## config.mk

```make
export PLATFORM = ihp-sg13g2
export DESIGN_NAME = uart_cmd_parser
export DESIGN_NICKNAME = d
export VERILOG_FILES = /design/src/rtl/uart_cmd_parser.sv
export SDC_FILE = /design/constraint.sdc
export NUM_CORES = 1
export LEC_CHECK = 0
export ABC_AREA = 1
export BUFFER_PORTS_ARGS = -buffer_cell sg13g2_buf_2
export CORE_UTILIZATION = 30
export CTS_BUF_LIST = sg13g2_buf_8
export CTS_CLUSTER_DIAMETER = 100
export DETAILED_ROUTE_END_ITERATION = 6
export HOLD_SLACK_MARGIN = 0.15
export PLACE_DENSITY = 0.54
export SLEW_MARGIN = 15
export SYNTH_ARGS = -nofsm -noshare
export SYNTH_HDL_FRONTEND = slang
export SYNTH_SLANG_ARGS = --single-unit
```

## constraint.sdc

```tcl
create_clock -name sys_clk -period 2.6 [get_ports sys_clk]
set_clock_uncertainty 0.05 [all_clocks]
set_input_delay 0.13 -clock sys_clk [delete_from_list [all_inputs] [get_ports sys_clk]]
set_output_delay 0.13 -clock sys_clk [all_outputs]
set_load 0.05 [all_outputs]
```

## src/rtl/uart_cmd_parser.sv

```systemverilog
// Assembles 0x55-framed UART byte packets into SDRAM read/write commands on a valid/ready port.
// Define CMD_PARSER_CSUM_EN to require a trailing XOR checksum byte on every frame.
module uart_cmd_parser #(
    parameter int         ADDR_WIDTH  = 24,
    parameter int         DATA_WIDTH  = 16,
    parameter logic [7:0] HDR_BYTE    = 8'h55,
    parameter logic [7:0] OP_WR       = 8'hA5,
    parameter logic [7:0] OP_RD       = 8'h5A,
    parameter int         TIMEOUT_CYC = 1_000_000
) (
    input  logic                  sys_clk,
    input  logic                  sys_rst_n,
    input  logic [7:0]            rx_data,
    input  logic                  po_flag,
    output logic                  cmd_valid,
    input  logic                  cmd_ready,
    output logic                  cmd_wr,
    output logic [ADDR_WIDTH-1:0] cmd_addr,
    output logic [DATA_WIDTH-1:0] cmd_wdata,
    output logic                  frame_err,
    output logic                  busy
);

    localparam int NA = ADDR_WIDTH / 8;
    localparam int ND = DATA_WIDTH / 8;
    localparam int CW = $clog2(((NA > ND) ? NA : ND) + 1);
    localparam int TW = $clog2(TIMEOUT_CYC + 1);

    typedef enum logic [2:0] {
        S_IDLE,
        S_OP,
        S_ADDR,
        S_DATA,
`ifdef CMD_PARSER_CSUM_EN
        S_CSUM,
`endif
        S_ISSUE
    } state_t;

    // State following the last address/data byte of a frame.
`ifdef CMD_PARSER_CSUM_EN
    localparam state_t S_TAIL = S_CSUM;
`else
    localparam state_t S_TAIL = S_ISSUE;
`endif

    state_t        state, next_state;
    logic          err_set;
    logic [CW-1:0] byte_cnt;
    logic [TW-1:0] to_cnt;
    logic [7:0]    csum;
    logic          in_frame;
    logic          timeout;
    logic          last_addr;
    logic          last_data;

    assign in_frame  = (state != S_IDLE) && (state != S_ISSUE);
    assign timeout   = (to_cnt == TW'(TIMEOUT_CYC - 1));
    assign last_addr = (byte_cnt == CW'(NA - 1));
    assign last_data = (byte_cnt == CW'(ND - 1));
    assign cmd_valid = (state == S_ISSUE);
    assign busy      = (state != S_IDLE);

    always_ff @(posedge sys_clk) begin
        if (!sys_rst_n) state <= S_IDLE;
        else            state <= next_state;
    end

    always_comb begin
        next_state = state;
        err_set    = 1'b0;
        case (state)
            S_IDLE: begin
                if (po_flag && rx_data == HDR_BYTE) next_state = S_OP;
            end
            S_OP: begin
                if (po_flag) begin
                    if (rx_data == OP_WR || rx_data == OP_RD) begin
                        next_state = S_ADDR;
                    end else begin
                        next_state = S_IDLE;
                        err_set    = 1'b1;
                    end
                end
            end
            S_ADDR: begin
                if (po_flag && last_addr) next_state = cmd_wr ? S_DATA : S_TAIL;
            end
            S_DATA: begin
                if (po_flag && last_data) next_state = S_TAIL;
            end
`ifdef CMD_PARSER_CSUM_EN
            S_CSUM: begin
                if (po_flag) begin
                    if (rx_data == csum) begin
                        next_state = S_ISSUE;
                    end else begin
                        next_state = S_IDLE;
                        err_set    = 1'b1;
                    end
                end
            end
`endif
            S_ISSUE: begin
                // A byte arriving while a command waits is an overrun; the command stays.
                if (po_flag)   err_set    = 1'b1;
                if (cmd_ready) next_state = S_IDLE;
            end
            default: next_state = S_IDLE;
        endcase
        if (in_frame && !po_flag && timeout) begin
            next_state = S_IDLE;
            err_set    = 1'b1;
        end
    end

    always_ff @(posedge sys_clk) begin
        if (!sys_rst_n) begin
            cmd_wr    <= 1'b0;
            cmd_addr  <= '0;
            cmd_wdata <= '0;
            frame_err <= 1'b0;
            byte_cnt  <= '0;
            to_cnt    <= '0;
            csum      <= '0;
        end else begin
            frame_err <= err_set;
            if (po_flag || !in_frame) to_cnt <= '0;
            else if (!timeout)        to_cnt <= to_cnt + 1'b1;

            if (state == S_IDLE && next_state == S_OP) begin
                cmd_addr  <= '0;
                cmd_wdata <= '0;
                byte_cnt  <= '0;
                csum      <= '0;
            end

            if (po_flag) begin
                case (state)
                    S_OP: begin
                        cmd_wr <= (rx_data == OP_WR);
                        csum   <= rx_data;
                    end
                    S_ADDR: begin
                        cmd_addr <= (cmd_addr << 8) | ADDR_WIDTH'(rx_data);
                        csum     <= csum ^ rx_data;
                        byte_cnt <= last_addr ? '0 : byte_cnt + 1'b1;
                    end
                    S_DATA: begin
                        cmd_wdata <= (cmd_wdata << 8) | DATA_WIDTH'(rx_data);
                        csum      <= csum ^ rx_data;
                        byte_cnt  <= last_data ? '0 : byte_cnt + 1'b1;
                    end
                    default: ;
                endcase
            end
        end
    end

endmodule

```

==> results of run 1 <==
==> state kept, by name, summed over array words and instances, names as in the netlist <==
name       cells
cmd_addr      24
byte_cnt       2
cmd_wdata     16
cmd_wr         1
to_cnt        20
state          3
frame_err      1
==> worst min path at each step <==
stage / end / slack (ns)
after floorplan: cmd_addr[0] / 0.22
after global placement: cmd_addr[23] / 0.23
after CTS: cmd_wr / 0.18
after global routing: cmd_wr / 0.19
final: cmd_wr / 0.18
after detailed placement: cmd_wdata[8] / 0.24
==> power breakdown <==
group | total (mW) | switching, mW | internal [mW]
clock network | 0.793 | 0.303 | 0.490
registers | 1.40 | 0.0000288 | 1.40
logic | 0.0517 | 0.0336 | 0.0181
total | 2.24 | 0.336 | 1.90
==> metal layers <==
layer	wire, um	global-route usage (%)	up-vias
Metal4	176	0	0
Metal1	-	-	1557
Metal3	5120	8.44	24
Metal5	0	0	-
Metal2	5530	12.1	1263
==> cell usage after synthesis (all sizes together) <==
library cell / n / area [um^2]
nand3b: 1 / 12.7
o21ai: 44 / 399
nor2: 32 / 236
nand3: 6 / 54.4
nor3: 22 / 221
nor4: 6 / 65.3
a21oi: 48 / 435
nor2b: 9 / 81.6
nand2b: 3 / 27.2
a22oi: 2 / 21.7
dfrbpq: 67 / 3280
and4: 1 / 14.5
inv: 32 / 174
tiehi: 1 / 7.26
a221oi: 3 / 43.5
nand2: 58 / 425
and2: 2 / 18.1
nand4: 9 / 98.0
and3: 1 / 12.7
xnor2: 2 / 29.0
buf: 20 / 145
==> cells in the final DEF, fill, tap and decap left out, drive strengths merged, types with 6 or more instances in the layout <==
cell type / n
a21oi: 48
buf: 99
dfrbpq: 67
dlygate4sd3: 10
inv: 45
nand2: 58
nand3: 6
nand4: 9
nor2: 32
nor2b: 9
nor3: 22
nor4: 6
o21ai: 44
tiehi: 67
==> worst register-to-register path: stages, from the launching register on <==
cell and delay, ns:
dfrbpq_1 0.21, nand3_1 0.13, nor3_2 0.19, nand4_1 0.19
nor3_2 0.15, nand4_1 0.19, nor3_2 0.19, and2_1 0.14
nor2_1 0.04, nor2_2 0.04
==> kinds of logic (layout without fill, tap and decap cells) <==
family / after synthesis / after routing / share of synthesized area [%]
compound gates: 97 / 97 / 15.5
buf+inv: 52 / 154 / 5.50
xor+xnor: 2 / 2 / 0.500
flops: 67 / 67 / 56.5
other cells: 1 / 67 / 0.125
simple gates: 150 / 150 / 21.8
==> layout make-up <==
class	instances	area, um^2	share of cell area [%]
Clock buffer	17	401	5.37
Clock inverter	13	70.8	0.948
Inverter	32	174	2.33
Multi-Input combinational cell	249	2200	29.4
Sequential cell	67	3280	44.0
Tie cell	67	486	6.51
Timing Repair Buffer	92	858	11.5
==> metrics by stage <==
| step | hold slack, ns | power, mW | utilization (%) | instance area, um^2 | setup slack [ns] |
|---|---|---|---|---|---|
| 3_3_place_gp | 0.234 | 1.45 | 36.2 | 6830 | 1.03 |
| 3_5_place_dp | 0.238 | 1.45 | 36.2 | 6830 | 1.00 |
| 5_1_grt | 0.189 | 2.31 | 39.6 | 7470 | 0.734 |
| 6_report | 0.184 | 2.24 | 39.6 | 7470 | 0.900 |
| 4_1_cts | 0.175 | 2.26 | 39.6 | 7470 | 0.915 |
| 2_1_floorplan | 0.221 | 1.43 | - | 6280 | 1.21 |
==> results.ini, run 1 <==
[worst_setup_path]
rrSetupSlack_ns=0.98
cpMostUsedCell=buf_1
reg2reg_to=to_cnt[17]
r2r_cells=9
cp-startpoint=rx_data[5]
cp-start-kind=input pin
cp_num_cells=9
crit_path_cell_trace=dlygate4sd3_1 -> buf_2 -> nor4_1 -> nand3_1 -> buf_1 -> buf_1 -> buf_1 -> nand2_1 -> a21oi_1
worst-path-max-fanout=8
critPathRequiredTime_ns=2.65
cp-end-kind=register
critPathSlowestCell=dlygate4sd3_1
crit_end=cmd_wdata[15]
path_class=in2reg
reg2reg_from=to_cnt[3]
critPathTopFamily=buffers and inverters
crit_arrival_ns=1.75
crit_buf_inv=5
crit_path_max_incr_delay_ns=0.38

[timing]
fmax_mhz=588
worst_pin_slew_ns=0.288
drv_fanout=1
post-route-period-util_pct=65.4
fin_tns_setup_ns=0
finalSetupViolCount=0
rsz0062_at_grt=false
fin_crit_ns=1.70
hold_viol=0
max_slew_margin_pct=88.5
slew_viol_final=0

[final_layout]
nFillCells=1227
diodes=0
fin_nets=538
syn_to_final_growth_pct=28.7
fin_cells=537
drive_gt1_share_pct=14.3

[die]
die_area_um2=30300
initial_utilization_pct=30.7
io_pins=56
coreArea_um2=18900
num_rows=36
tap_cells=0
die_w_um=174
dieHeight_um=174

[yosys]
synth_area_um2=5800
avgSynthCellArea_um2=15.7
syn_inst=369
synth_cell_types=24
synth_seq_cells=67
ys.warnings.count=1
ys_seq_area_share_pct=56.5

[routing]
drcViolationCount=0
dr_total_vias=2844
vias_per_cell=5.30
wirelength_um=10800
drt-wirelength-per-cell_um=20.2
first_pass_iters=4
drtIter0Drc=125
ant_nets=0

[placement]
numPortBuffers=55
dpl.cell_count=497
globalplace.congestion=0.507
place_hpwl_um=8330

[pwr]
ir_drop_mv=2.99
power_leakage_nw=738
p_per_area_nw_per_um2=300

[clock_tree]
ctsHoldBuffers=10
cts_tree=built
htree_levels=4
clkTransAtPathRegs_ns=0.03
post_cts_resized=0
cts_buffer_depth=2
cts-buffers-inserted=17
clk_latency_ns=0.22
cts_setup_buffers=0
cts.sinks=67
cts_root_buf=buf_8

[global_route]
antenna_found_initial=0
grt-ovfl-total=0
grt_pass1_wl_um=18000
grt_use_total_pct=5.05
grt_pass1_vias=2948
grt_max_degree=17

[run_status]
violations=max-fanout violations
outcome=finished with violations

[min_path]
hold_depth=4
hold_start=po_flag
min_path_type=in2reg

[run]
maxCapViolations=0

Power figures use the tool's default switching activity.
==> run 2: changes to the inputs <==
==> constraint.sdc (replaced) <==
create_clock -name sys_clk -period 1.7 [get_ports sys_clk]
set_clock_uncertainty 0.05 [all_clocks]
set_input_delay 0.085 -clock sys_clk [delete_from_list [all_inputs] [get_ports sys_clk]]
set_output_delay 0.085 -clock sys_clk [all_outputs]
set_load 0.05 [all_outputs]
==> run 2 against run 1 <==
Against the previous run: the flow still finishes with violations (max-fanout violations); hold slack better by 0.057 ns; sequential power increased by 52%; count of clock-buffer cells in the layout unchanged; worst setup slack worse by 0.80 ns; final cell count increased by 1.7%; non-clock buffer count increased by 9; first-iteration DRC count decreased by 7.2%; sequential cell count unchanged; global-route usage about the same; power increased by 53%; sequential share of layout area down 0.73 points; routed wire length hardly changed.
==> results.ini, run 2 (synthesized netlist as in run 1, its figures left out) <==
[timing]
slew_viol_final=0  ; unchanged
fin_tns_setup_ns=0  ; unchanged
post-route-period-util_pct=93.9
max_slew_margin_pct=90.8  ; +2.2 points
drv_fanout=1  ; unchanged
fin_crit_ns=1.60
hold_viol=0  ; unchanged
finalSetupViolCount=0  ; unchanged
rsz0062_at_grt=false
worst_pin_slew_ns=0.232  ; -0.0564 ns
fmax_mhz=627

[routing]
first_pass_iters=4  ; unchanged
wirelength_um=10800  ; about the same
vias_per_cell=5.18  ; -2.1%
drtIter0Drc=116  ; -7.2%
drt-wirelength-per-cell_um=19.8  ; -1.7%
dr_total_vias=2831  ; -0.46%
drcViolationCount=0  ; unchanged
ant_nets=0  ; unchanged

[placement]
placed_area_um2=6890  ; +0.85%
numPortBuffers=55  ; unchanged
place_hpwl_um=8330  ; about the same
globalplace.congestion=0.506  ; -0.14%

[global_route]
grt_pass1_vias=2934  ; -0.47%
grt_max_degree=17  ; unchanged
grt_pass1_wl_um=17700  ; -1.2%
grt-ovfl-total=0  ; unchanged
grt_use_total_pct=5.07  ; +0.019 points
antenna_found_initial=0  ; unchanged

[run_status]
outcome=finished with violations
violations=max-fanout violations

[worst_setup_path]
crit_path_cell_trace=dlygate4sd3_1 -> buf_2 -> buf_1 -> nand2_2 -> nor2_1 -> inv_1 -> buf_2 -> buf_1 -> o21ai_1 -> dlygate4sd3_1 -> a21oi_1
path_class=in2reg
cp-start-kind=input pin
crit_arrival_ns=1.65  ; -0.10 ns
critPathRequiredTime_ns=1.76  ; -0.89 ns
worst-path-max-fanout=7  ; -1
cp-end-kind=register
critPathSlowestCell=dlygate4sd3_1
crit_path_max_incr_delay_ns=0.38  ; about the same

[final_layout]
regMostFlops=cmd_addr
fin_nets=547  ; +1.7%
largest_register_ffs=24  ; unchanged
syn_to_final_growth_pct=30.9
design_area_um2=7600  ; +1.7%
drive_gt1_share_pct=15.8  ; +1.4 points
diodes=0  ; unchanged
layout_common_cells=dfrbpq_1, tiehi, buf_2, nand2_1, a21oi_1
top_regs=cmd_addr (24), to_cnt (20), cmd_wdata (16)

[pwr]
p_per_area_nw_per_um2=451  ; +50%
power_leakage_nw=736  ; -0.18%
ir_drop_mv=7.61  ; +150%

[clock_tree]
clk_latency_ns=0.22  ; about the same
cts_tree=built
clkTransAtPathRegs_ns=0.03  ; about the same
cts_buffer_depth=2  ; unchanged
cts.sinks=67  ; unchanged
cts-buffers-inserted=17  ; unchanged
cts_root_buf=buf_8
htree_levels=4  ; unchanged

[die]
coreArea_um2=18900  ; unchanged
die_area_um2=30300  ; unchanged
dieHeight_um=174  ; unchanged
die_w_um=174  ; unchanged
tap_cells=0  ; unchanged
num_rows=36  ; unchanged
initial_utilization_pct=30.7  ; unchanged
io_pins=56  ; unchanged

[run]
maxCapViolations=0  ; unchanged

[min_path]
min_path_type=reg2reg

==> run 2: changes by cell type in the layout (fill, tap and decap cells not counted), sizes merged <==
cell         change
dlygate4sd3      +3
buf              +6
==> run 2: path summary, 6_finish.rpt <==
path                                   start            to  slack, ns  cells after the start
worst max-delay path                 po_flag  cmd_wdata[1]       0.10                     11
worst min-delay path            cmd_wdata[8]  cmd_wdata[8]       0.24                      2
worst max register to register      state[1]  cmd_wdata[1]       0.19                     10
worst min register to register  cmd_wdata[8]  cmd_wdata[8]       0.24                      2
==> run 2: per-stage QoR <==
step / hold slack [ns] / util (%) / cells / setup slack, ns / total power, mW
2_1_floorplan: 0.176 / - / 435 / 0.313 / 2.19
6_report: 0.241 / 40.2 / 546 / 0.104 / 3.42
3_5_place_dp: 0.236 / 36.5 / 502 / 0.162 / 2.22
3_3_place_gp: 0.234 / 36.5 / 502 / 0.188 / 2.21
4_1_cts: 0.245 / 40.1 / 545 / 0.0491 / 3.45
5_1_grt: 0.258 / 40.2 / 546 / 0.0139 / 3.53
==> run 2: where the power goes <==
part	switching, mW	internal, mW
registers	0.0000500	2.13
logic	0.0507	0.0313
clock network	0.456	0.749
total	0.507	2.91
==> run 2: layer usage <==
layer   wire, um  global-route usage [%]  vias to the layer above  share of wire (%)
Metal1         -                       -                     1573                  -
Metal2      5780                    12.7                     1225                 53
Metal3      4950                    8.08                       31                 46
Metal4        79                       0                        2               0.73
Metal5        10                       0                        -              0.092
==> run 2: worst max-delay path: cells and delay by family <==
| family | cells | cell delay (ns) |
|---|---|---|
| buffers and inverters | 7 | 1.29 |
| and+or+nand+nor | 2 | 0.17 |
| AOI/OAI and AO/OA | 2 | 0.11 |
==> run 2: area by class of cell <==
type	instances	area [um^2]
Inverter	32	174
Clock buffer	17	401
Sequential cell	67	3280
Timing Repair Buffer	101	974
Fill cell	1200	11300
Clock inverter	13	70.8
Tie cell	67	486
Multi-Input combinational cell	249	2210
==> run 2: what timing repair did <==
| item | CTS | global route |
|---|---|---|
| setup buffers | 0 | 1 |
| hold buffers | 13 | 0 |
| setup endpoints to repair | 0 | 4 |
| endpoints found under the hold margin | 18 | 0 |
| gates resized for setup | 0 | 3 |
==> run 3: changes to the inputs <==
--- a/config.mk
+++ b/config.mk
@@ -5,14 +5,14 @@
 export SDC_FILE = /design/constraint.sdc
 export NUM_CORES = 1
 export LEC_CHECK = 0
-export ABC_AREA = 1
+export ABC_AREA = 0
 export BUFFER_PORTS_ARGS = -buffer_cell sg13g2_buf_2
 export CORE_UTILIZATION = 30
 export CTS_BUF_LIST = sg13g2_buf_8
 export CTS_CLUSTER_DIAMETER = 100
 export DETAILED_ROUTE_END_ITERATION = 6
 export HOLD_SLACK_MARGIN = 0.15
-export PLACE_DENSITY = 0.54
+export PLACE_DENSITY = 0.53
 export SLEW_MARGIN = 15
 export SYNTH_ARGS = -nofsm -noshare
 export SYNTH_HDL_FRONTEND = slang
==> run 3 against run 2 <==
Against the previous run: the run still ends with max-fanout violations unresolved; count of clock-buffer cells in the layout did not move; die area rose by 12%; first-iteration DRC count rose by 130%; largest power group unchanged; synthesized area rose by 16%; sequential cell count did not move.
==> results.ini, run 3 <==
[die]
die_area_um2=34100  ; +12%
io_pins=56  ; unchanged
dieHeight_um=185  ; +6.0%
initial_utilization_pct=30.5  ; -0.24 points
tap_cells=0  ; unchanged
die_w_um=185  ; +6.0%
num_rows=39  ; +8.3%
coreArea_um2=22000  ; +17%

[pwr]
ir_drop_mv=7.26  ; -4.6%
p_per_area_nw_per_um2=418  ; -7.2%
total_power_mw=3.46  ; +1.1%
power_leakage_nw=884  ; +20%

[clock_tree]
cts_root_buf=buf_8
clkTransAtPathRegs_ns=0.03  ; about the same
cts_setup_buffers=0  ; unchanged
htree_levels=4  ; unchanged
post_cts_resized=0  ; unchanged
cts_buffer_depth=2  ; unchanged
cts-buffers-inserted=17  ; unchanged
cts.sinks=67  ; unchanged
clk_latency_ns=0.23  ; about the same
ctsHoldBuffers=11  ; -2
cts_tree=built

[timing]
slew_viol_final=0  ; unchanged
finalSetupViolCount=0  ; unchanged
fmax_mhz=687  ; +9.6%
post-route-period-util_pct=85.7  ; -8.2 points
rsz0062_at_grt=false
max_slew_margin_pct=79.9  ; -11 points
hold_viol=0  ; unchanged
fin_crit_ns=1.46  ; -0.140 ns
fin_tns_setup_ns=0  ; unchanged
drv_fanout=1  ; unchanged
worst_pin_slew_ns=0.503  ; +0.271 ns
layout_setup_ws_ns=0.244  ; +0.140 ns

[final_layout]
design_area_um2=8270  ; +8.9%
nFillCells=1451  ; +21%
final_util_pct=37.6  ; -2.6 points
diodes=0  ; unchanged
regMostFlops=cmd_addr
syn_to_final_growth_pct=23.2
top_regs=cmd_addr (24), to_cnt (20), cmd_wdata (16)
largest_register_ffs=24  ; unchanged
fin_nets=587  ; +7.3%
layout_common_cells=dfrbpq_1, tiehi, buf_2, a21oi_1, nand2_1
drive_gt1_share_pct=17.1  ; +1.3 points

[yosys]
synth_area_leader_cell=dfrbpq_1
syn_inst=421  ; +14%
synth_ff_type=dfrbpq_1
ys_seq_area_share_pct=48.9  ; -7.6 points
avgSynthCellArea_um2=15.9  ; +1.4%
synth_seq_cells=67  ; unchanged
yosysTopAreaCellShare_pct=48.9  ; -7.6 points
synth_area_um2=6710  ; +16%
yosys.cell_count.top_type=dfrbpq_1
synth_cell_types=32  ; +33%
ys_top_cells_by_area=dfrbpq_1, a21oi_1, a22oi_1, o21ai_1, nand2_1
synth_commonest_cells=dfrbpq_1, a21oi_1, nand2_1, o21ai_1, a22oi_1
ys.warnings.count=1  ; unchanged

[routing]
drtIter0Drc=272  ; +130%
wirelength_um=14100  ; +30%
dr_total_vias=3338  ; +18%
drcViolationCount=0  ; unchanged
ant_nets=0  ; unchanged
first_pass_iters=4  ; unchanged
drt-wirelength-per-cell_um=24.1  ; +21%
vias_per_cell=5.70  ; +9.9%

[min_path]
min_path_type=reg2reg
hold_start=to_cnt[18]

[placement]
placed_area_um2=7620  ; +11%
place_hpwl_um=10700  ; +28%
numPortBuffers=55  ; unchanged
place_ws_ns=0.352  ; +0.191 ns
globalplace.congestion=0.503  ; -0.69%

[worst_setup_path]
critPathRequiredTime_ns=1.74  ; -0.02 ns
crit_arrival_ns=1.50  ; -0.15 ns
cp-start-kind=input pin
reg2reg_from=state[2]
cp-end-kind=register
worst-path-max-fanout=8  ; +1
path_class=in2reg
cp-startpoint=po_flag

[global_route]
grt_pass1_wl_um=22300  ; +26%
grt_pass1_vias=3439  ; +17%
antenna_found_initial=0  ; unchanged
grt-ovfl-total=0  ; unchanged
grt_max_degree=17  ; unchanged
grt_use_total_pct=5.77  ; +0.70 points

[run_status]
outcome=finished with violations
violations=max-fanout violations

[run]
maxCapViolations=0  ; unchanged

run 3: power breakdown:
part | switching [mW] | internal (mW)
logic | 0.0610 | 0.0304
registers | 0.0000359 | 2.13
clock network | 0.485 | 0.750
run 3: metal layers:
layer   share of wire, %  global-route usage, %  wire length, um
Metal2                53                   14.4             7510
Metal3                45                   9.20             6380
Metal4               1.5                      0              211
Metal5                 0                      0                0
run 3: cell families after synthesis:
kind of cell,count (synthesis),share of synthesized area [%]
AOI/OAI and AO/OA,136,21.1
xor gates and xnor gates,6,1.30
buffers and inverters,48,6.24
DFF,67,48.9
muxes,1,0.270
other,1,0.108
and+or+nand+nor,162,22.1
run 3: final timing paths:
path         cells past startpoint  slack, ns            to
max                              8       0.24  cmd_addr[18]
min                              2       0.26    to_cnt[18]
max reg2reg                      6       0.34  cmd_addr[18]
min reg2reg                      2       0.26    to_cnt[18]
run 3: cell type report:
cell class,instances,area (um^2),area share [%]
sequential,67,3280,39.7
multi-input combinational,305,3000,36.3
timing repair buffer,100,936,11.3
tie,67,486,5.88
clock buffer,17,401,4.85
inverter,17,92.5,1.12
clock inverter,13,70.8,0.855
run 3: per-stage QoR:
stage	hold slack, ns	cells
after global placement	0.224	545
after detailed placement	0.223	545
after global routing	0.281	586
after CTS	0.263	586
final	0.258	586
after floorplan	0.122	487
run 3: critical path, stage by stage:
cell and delay, ns:
dlygate4sd3_1 0.35, buf_2 0.12, nand3b_1 0.20, nor2_2 0.12
buf_1 0.19, buf_1 0.21, a22oi_1 0.11, a21oi_1 0.10
